==> src/rtl/cpu_pkg.sv <==
// Shared constants for the 16-instruction, 4-bit-opcode CPU.
// Holds the opcode map, the ALU operation encodings and the control-unit
// state type used by control and control_decode.
package cpu_pkg;

    // Opcode map
    localparam logic [3:0] OP_AND  = 4'h0;
    localparam logic [3:0] OP_OR   = 4'h1;
    localparam logic [3:0] OP_XOR  = 4'h2;
    localparam logic [3:0] OP_NOT  = 4'h3;
    localparam logic [3:0] OP_ADD  = 4'h4;
    localparam logic [3:0] OP_SUB  = 4'h5;
    localparam logic [3:0] OP_CMP  = 4'h6;
    localparam logic [3:0] OP_J    = 4'h7;
    localparam logic [3:0] OP_BEQ  = 4'h8;
    localparam logic [3:0] OP_BNE  = 4'h9;
    localparam logic [3:0] OP_SL   = 4'hA;
    localparam logic [3:0] OP_SR   = 4'hB;
    localparam logic [3:0] OP_ADDI = 4'hC;
    localparam logic [3:0] OP_LUI  = 4'hD;
    localparam logic [3:0] OP_LW   = 4'hE;
    localparam logic [3:0] OP_SW   = 4'hF;

    // ALU operations; register-register ops reuse their opcode value
    localparam logic [3:0] ALU_AND = 4'h0;
    localparam logic [3:0] ALU_OR  = 4'h1;
    localparam logic [3:0] ALU_XOR = 4'h2;
    localparam logic [3:0] ALU_NOT = 4'h3;
    localparam logic [3:0] ALU_ADD = 4'h4;
    localparam logic [3:0] ALU_SUB = 4'h5;
    localparam logic [3:0] ALU_CMP = 4'h6;
    localparam logic [3:0] ALU_SL  = 4'hA;
    localparam logic [3:0] ALU_SR  = 4'hB;
    localparam logic [3:0] ALU_LUI = 4'hD;

    // Control-unit states
    typedef enum logic {
        S_FETCH = 1'b0,
        S_EXEC  = 1'b1
    } state_e;

endpackage

==> src/rtl/control_decode.sv <==
// Purely combinational EXECUTE-phase decoder.
// Inputs : opcode (4) instruction opcode, Eq comparator equality flag.
// Outputs: datapath selects (M13, M2, M457, M6), memory address select,
//          register-file / memory write enables and the 4-bit ALU op.
// pc_flag and instruction_flag are constant in EXECUTE and live in control.
module control_decode
    import cpu_pkg::*;
(
    input  logic [3:0] opcode,
    input  logic       Eq,
    output logic       M13,
    output logic       M2,
    output logic       M457,
    output logic       M6,
    output logic       change_address_flag,
    output logic       Wr_en_rf,
    output logic       Wr_en,
    output logic [3:0] ALU
);

    always_comb begin
        M13                 = 1'b0;
        M2                  = 1'b0;
        M457                = 1'b0;
        M6                  = 1'b0;
        change_address_flag = 1'b0;
        Wr_en_rf            = 1'b0;
        Wr_en               = 1'b0;
        ALU                 = ALU_AND;

        case (opcode)
            OP_AND: begin Wr_en_rf = 1'b1; ALU = ALU_AND; end
            OP_OR:  begin Wr_en_rf = 1'b1; ALU = ALU_OR;  end
            OP_XOR: begin Wr_en_rf = 1'b1; ALU = ALU_XOR; end
            OP_NOT: begin Wr_en_rf = 1'b1; ALU = ALU_NOT; end
            OP_ADD: begin Wr_en_rf = 1'b1; ALU = ALU_ADD; end
            OP_SUB: begin Wr_en_rf = 1'b1; ALU = ALU_SUB; end
            OP_CMP: begin Wr_en_rf = 1'b1; ALU = ALU_CMP; end
            OP_SL:  begin Wr_en_rf = 1'b1; ALU = ALU_SL;  end
            OP_SR:  begin Wr_en_rf = 1'b1; ALU = ALU_SR;  end
            OP_J: begin
                M6 = 1'b1;
            end
            // Branches compare rd against rs, so read port B takes the rd field
            OP_BEQ: begin
                M457 = 1'b1;
                M6   = Eq;
                ALU  = ALU_SUB;
            end
            OP_BNE: begin
                M457 = 1'b1;
                M6   = ~Eq;
                ALU  = ALU_SUB;
            end
            OP_ADDI: begin
                M13      = 1'b1;
                Wr_en_rf = 1'b1;
                ALU      = ALU_ADD;
            end
            OP_LUI: begin
                M13      = 1'b1;
                Wr_en_rf = 1'b1;
                ALU      = ALU_LUI;
            end
            // Loads/stores form base + immediate in the ALU and address memory with it
            OP_LW: begin
                M13                 = 1'b1;
                M2                  = 1'b1;
                change_address_flag = 1'b1;
                Wr_en_rf            = 1'b1;
                ALU                 = ALU_ADD;
            end
            OP_SW: begin
                M13                 = 1'b1;
                M457                = 1'b1;
                change_address_flag = 1'b1;
                Wr_en               = 1'b1;
                ALU                 = ALU_ADD;
            end
            default: begin
                M6 = 1'b0;
            end
        endcase
    end

endmodule

==> src/rtl/control.sv <==
// Two-state FETCH/EXECUTE multi-cycle control unit.
// Inputs : clk, reset (async, active-low), opcode (4), Eq.
// Outputs: M13, M2, M457, M6 datapath selects; pc_flag, instruction_flag
//          load enables; change_address_flag memory address select;
//          Wr_en_rf, Wr_en write enables; state (0 FETCH, 1 EXECUTE); ALU (4).
// Every instruction takes one FETCH and one EXECUTE cycle. All outputs are
// forced to 0 while reset is low, including the FETCH-only instruction_flag.
module control
    import cpu_pkg::*;
(
    input  logic       clk,
    input  logic       reset,
    input  logic [3:0] opcode,
    input  logic       Eq,
    output logic       M13,
    output logic       M2,
    output logic       M457,
    output logic       M6,
    output logic       pc_flag,
    output logic       instruction_flag,
    output logic       change_address_flag,
    output logic       Wr_en_rf,
    output logic       state,
    output logic [3:0] ALU,
    output logic       Wr_en
);

    state_e state_q, state_d;

    logic       dec_m13;
    logic       dec_m2;
    logic       dec_m457;
    logic       dec_m6;
    logic       dec_change_address_flag;
    logic       dec_wr_en_rf;
    logic       dec_wr_en;
    logic [3:0] dec_alu;

    control_decode u_decode (
        .opcode              (opcode),
        .Eq                  (Eq),
        .M13                 (dec_m13),
        .M2                  (dec_m2),
        .M457                (dec_m457),
        .M6                  (dec_m6),
        .change_address_flag (dec_change_address_flag),
        .Wr_en_rf            (dec_wr_en_rf),
        .Wr_en               (dec_wr_en),
        .ALU                 (dec_alu)
    );

    always_ff @(posedge clk or negedge reset) begin
        if (!reset) begin
            state_q <= S_FETCH;
        end else begin
            state_q <= state_d;
        end
    end

    always_comb begin
        state_d = (state_q == S_FETCH) ? S_EXEC : S_FETCH;

        M13                 = 1'b0;
        M2                  = 1'b0;
        M457                = 1'b0;
        M6                  = 1'b0;
        pc_flag             = 1'b0;
        instruction_flag    = 1'b0;
        change_address_flag = 1'b0;
        Wr_en_rf            = 1'b0;
        Wr_en               = 1'b0;
        ALU                 = 4'h0;

        // The state register clears asynchronously, but instruction_flag would
        // still read 1 in FETCH, so gate the outputs on reset directly.
        if (reset) begin
            if (state_q == S_FETCH) begin
                instruction_flag = 1'b1;
            end else begin
                pc_flag             = 1'b1;
                M13                 = dec_m13;
                M2                  = dec_m2;
                M457                = dec_m457;
                M6                  = dec_m6;
                change_address_flag = dec_change_address_flag;
                Wr_en_rf            = dec_wr_en_rf;
                Wr_en               = dec_wr_en;
                ALU                 = dec_alu;
            end
        end
    end

    assign state = state_q;

endmodule

==> config.mk <==
export PLATFORM = ihp-sg13g2
export DESIGN_NAME = control
export DESIGN_NICKNAME = d
export VERILOG_FILES = /design/src/rtl/cpu_pkg.sv /design/src/rtl/control_decode.sv /design/src/rtl/control.sv
export SDC_FILE = /design/constraint.sdc
export NUM_CORES = 1
export LEC_CHECK = 0
export BUFFER_PORTS_ARGS = -buffer_cell sg13g2_buf_2
export CORE_AREA = 30 30 93 96
export CTS_CLUSTER_SIZE = 8
export DETAILED_ROUTE_END_ITERATION = 8
export DIE_AREA = 0 0 123 126
export GPL_ROUTABILITY_DRIVEN = 0
export PLACE_DENSITY = 0.33
export SYNTH_ARGS = -nofsm -noshare
export SYNTH_HDL_FRONTEND = slang
export SYNTH_SLANG_ARGS = --single-unit
==> constraint.sdc <==
create_clock -name clk -period 0.8 [get_ports clk]
set_input_delay 0.16 -clock clk [delete_from_list [all_inputs] [get_ports clk]]
set_output_delay 0.16 -clock clk [all_outputs]
set_load 0.02 [all_outputs]
==> Implementation_results.wiki <==
{| class="wikitable"
! Metric !! Value
|-
| Cell internal pwr || 0.0001853 W
|-
| Final count of hold timing violations || 0
|-
| Final Net Count || 84
|-
| Number of filler cells placed in the layout || 291
|-
| Sequential-to-total area share from yosys stat || 12.86%
|-
| Antenna diodes || 0
|-
| Site Rows || 17
|-
| Slew Limit Fails || 0
|-
| Antenna violation net count after detailed routing || 0
|-
| Capturing instance or port of the critical path || M2
|-
| Iter 0 DRT Violations || 6
|-
| Initial antenna violation count || 0
|-
| Hold_buf cts || 0
|-
| Ordered list of cells on the worst path || buf_16, and4_2, and2_2, nor2b_2, buf_8
|-
| Detail-routed net length per standard cell || 22.55 um
|-
| Crit share post-route || 107.1%
|-
| Combinational share of power || 74.3%
|-
| Width of the chip || 123 um
|-
| Global-route wire length before repair || 2462 um
|-
| Maxcap violations || 0
|-
| Gr usage total || 1.411%
|-
| Unrepaired setup endpoints after global routing || yes
|-
| Ratio of cells with drive above 1 in the final layout || a little under three fifths
|-
| Sequential cell area || ~51 um2
|-
| Launch point of the worst reg-to-reg path || state
|-
| Net Count, Synth || between 40 and 50
|-
| Input/output buffers || 20
|-
| Number of top-level design ports || 21
|-
| WP depth || 5
|-
| Cells taking the most area after synthesis || sg13g2_nor2b_1 14%, sg13g2_dfrbpq_1 13%, sg13g2_a21oi_1 12%, sg13g2_o21ai_1 7.1%, sg13g2_buf_8 6.2%
|-
| Maximum fanout encountered on the critical timing path || 2
|-
| Worst r2r dst || state
|-
| Critical path launch point type || primary input
|-
| Syn avg cell area || 10.58 um2
|-
| Switching power summed over all nets || 0.00006724 W
|-
| CP startpoint || opcode[3]
|-
| Critical Path Slowest Stage Cell || sg13g2_and4_2
|-
| P&R area growth vs syn || 173.3%
|-
| Arrival time of data at the critical path endpoint || 0.70 ns
|-
| Source-to-sink clock delay at the later pin of the worst-skew pair || 0 ns
|-
| Max-fanout violation count || 0
|-
| Transition time at the pin with the least slew margin || approximately 0.11 ns
|-
| Die Height || 126 um
|-
| Peak ir drop on the vdd network || 2429 uV
|-
| Failing checks || setup timing
|-
| Setup slack of the most critical reg-to-reg path || slightly below 0.4 ns
|-
| Cell area reported after detailed placement || 705.8 um2
|-
| Post-Route WL || around 1700 um
|-
| Area used by multi-input combinational logic || 332.0 um2
|-
| Clock Skew || 0 ns
|-
| PD cells || 242.7 mW/mm2
|-
| Switching share of power || 26.60%
|-
| Inserted tap cell count || 0
|-
| Fmax || around 1.2 GHz
|-
| Worst stage delay on the critical path || 0.18 ns
|-
| Maximum number of pins on one net before global-route repair || 8
|-
| CP Capture Type || primary output
|-
| Buffers plus inverters on the worst setup path || 2
|-
| Required time at the endpoint of the critical path || 0.64 ns
|-
| Worst relative slew slack || between 90 and 100%
|-
| Comb. pwr || 0.000188 W
|-
| Flops & latches, synth || 1
|-
| Setup Crit Path Kind || primary input to primary output
|-
| Dpl ws || -0.1062 ns
|-
| Mapped Cells || 36
|-
| Yosys top cell area share || between 10% and 20%
|-
| Min cycle time layout || 0.8566 ns
|-
| Core region area || 0.004010 mm2
|-
| P_leak || 196.4 nW
|-
| Worst Slack Setup Final || -0.05664 ns
|-
| First-pass iteration count of the detailed router || 3
|-
| Power in sequential cells || 0.0000649 W
|-
| Number of design rule violations left after detail routing || 0
|-
| CTS clock-pin slew for the worst setup and hold paths || 0 ns
|-
| Leading area contributor after synthesis || sg13g2_nor2b_1
|-
| Reg2reg path depth || 2
|-
| Synthesis warning total || 1
|-
| Hpwl dp || 1552 um
|-
| Largest register FFs || 1
|-
| Initial cell density of the core || a little under a tenth
|-
| Portion of total power attributed to sequential cells || 25.7%
|-
| Total standard cell area after synthesis || 381.0 um2
|-
| Max power group || combinational logic
|-
| Vias in the first global route || 376
|-
| Top delay family on crit path || simple AND/OR/NAND/NOR gates
|-
| Final global-route overflow total || 0
|-
| Count of vias placed by the detailed router || 323
|-
| Type of the worst min-delay path || flip-flop to flip-flop
|-
| Via density per instance || 4.307
|-
| Finished Cell Area || 0.001041 mm2
|-
| Final setup viols || 5
|-
| Die outline area || approximately 0.015 mm2
|-
| Library cells used by synthesis || 19
|-
| Status || finished, violations left
|}
## per-layer routing
layer / up-vias / wire length (um) / GRT usage [%]
Metal3: 0 / 836 / 2.611
Metal4: 0 / 0 / 0
Metal2: 124 / 854 / 3.077
Metal5: - / 0 / 0
Metal1: 199 / - / -
## cells in the final DEF, fill, tap and decap left out, drive strengths merged, types with 2 or more instances in the layout
cell type / n
nor2b: 7
and2: 2
buf: 41
nand3: 2
nor2: 2
a21oi: 5
nand2: 3
o21ai: 3
inv: 3
## through the flow
| stage | utilization (%) | power (W) | hold WS [ns] | cells | TNS [ns] |
|---|---|---|---|---|---|
| floorplan | - | 0.0001314 | 0.2571 | 36 | -0.1107 |
| global placement | 17.60 | 0.0001864 | 0.3245 | 74 | -0.4200 |
| detailed placement | 17.60 | 0.0001861 | 0.3296 | 74 | -0.4456 |
| CTS | 22.13 | 0.0002243 | 0.3313 | 75 | -0.2175 |
| global route | 25.97 | 0.0002665 | 0.3516 | 75 | -0.4142 |
| finish | 25.97 | 0.0002527 | 0.3334 | 75 | -0.1275 |
## worst min path at each step
stage	startpoint	to	slack, ns	depth (start not counted)
after global routing	state	state	0.35	2
after detailed placement	state	state	0.33	2
after floorplan	reset	state	0.26	0
final	state	state	0.33	2
after CTS	state	state	0.33	2
after global placement	state	state	0.32	2
## cell families after synthesis
logic type | Yosys count | synth area share (%)
AO/OA/AOI/OAI | 8 | 19.05
XOR/XNOR | 1 | 3.810
buffers and inverters | 5 | 12.86
flip-flops | 1 | 12.86
AND/OR/NAND/NOR | 21 | 51.43
## final cells by class
type	instances	area share, %
Sequential cell	1	4.878
Timing Repair Buffer	41	61.50
Multi-Input combinational cell	30	31.88
Inverter	3	1.742
## worst reg2reg max path: stages, from the launching register on
cell and delay [ns]:
sg13g2_dfrbpq_2 0.17, sg13g2_buf_1 0.09, sg13g2_inv_1 0.03
## synth_stat cells
cell and count:
sg13g2_buf_8 1, sg13g2_and3_1 1, sg13g2_nor2b_2 1, sg13g2_and2_2 1, sg13g2_buf_2 1, sg13g2_nand2_1 3
sg13g2_or2_1 1, sg13g2_nor3_1 1, sg13g2_and2_1 1, sg13g2_inv_1 3, sg13g2_nand2b_1 1, sg13g2_xor2_1 1
sg13g2_nor2b_1 6, sg13g2_nor2_1 2, sg13g2_nand3_1 2, sg13g2_a21oi_1 5, sg13g2_dfrbpq_1 1, sg13g2_and4_1 1
sg13g2_o21ai_1 3
## power groups by stage
stage,Combinational [W],Sequential (W),Clock (W)
5_1_grt,0.000202,0.0000649,0
4_1_cts,0.000159,0.0000649,0
3_5_place_dp,0.000121,0.0000649,0
3_3_place_gp,0.000122,0.0000649,0
2_1_floorplan,0.0000665,0.0000649,0
## what timing repair did
item,in CTS,in global routing
setup endpoints to repair,10,11
setup buffers,1,0
pin swaps,7,7
gates resized for setup,14,14
(Power assumes the default switching activity.)
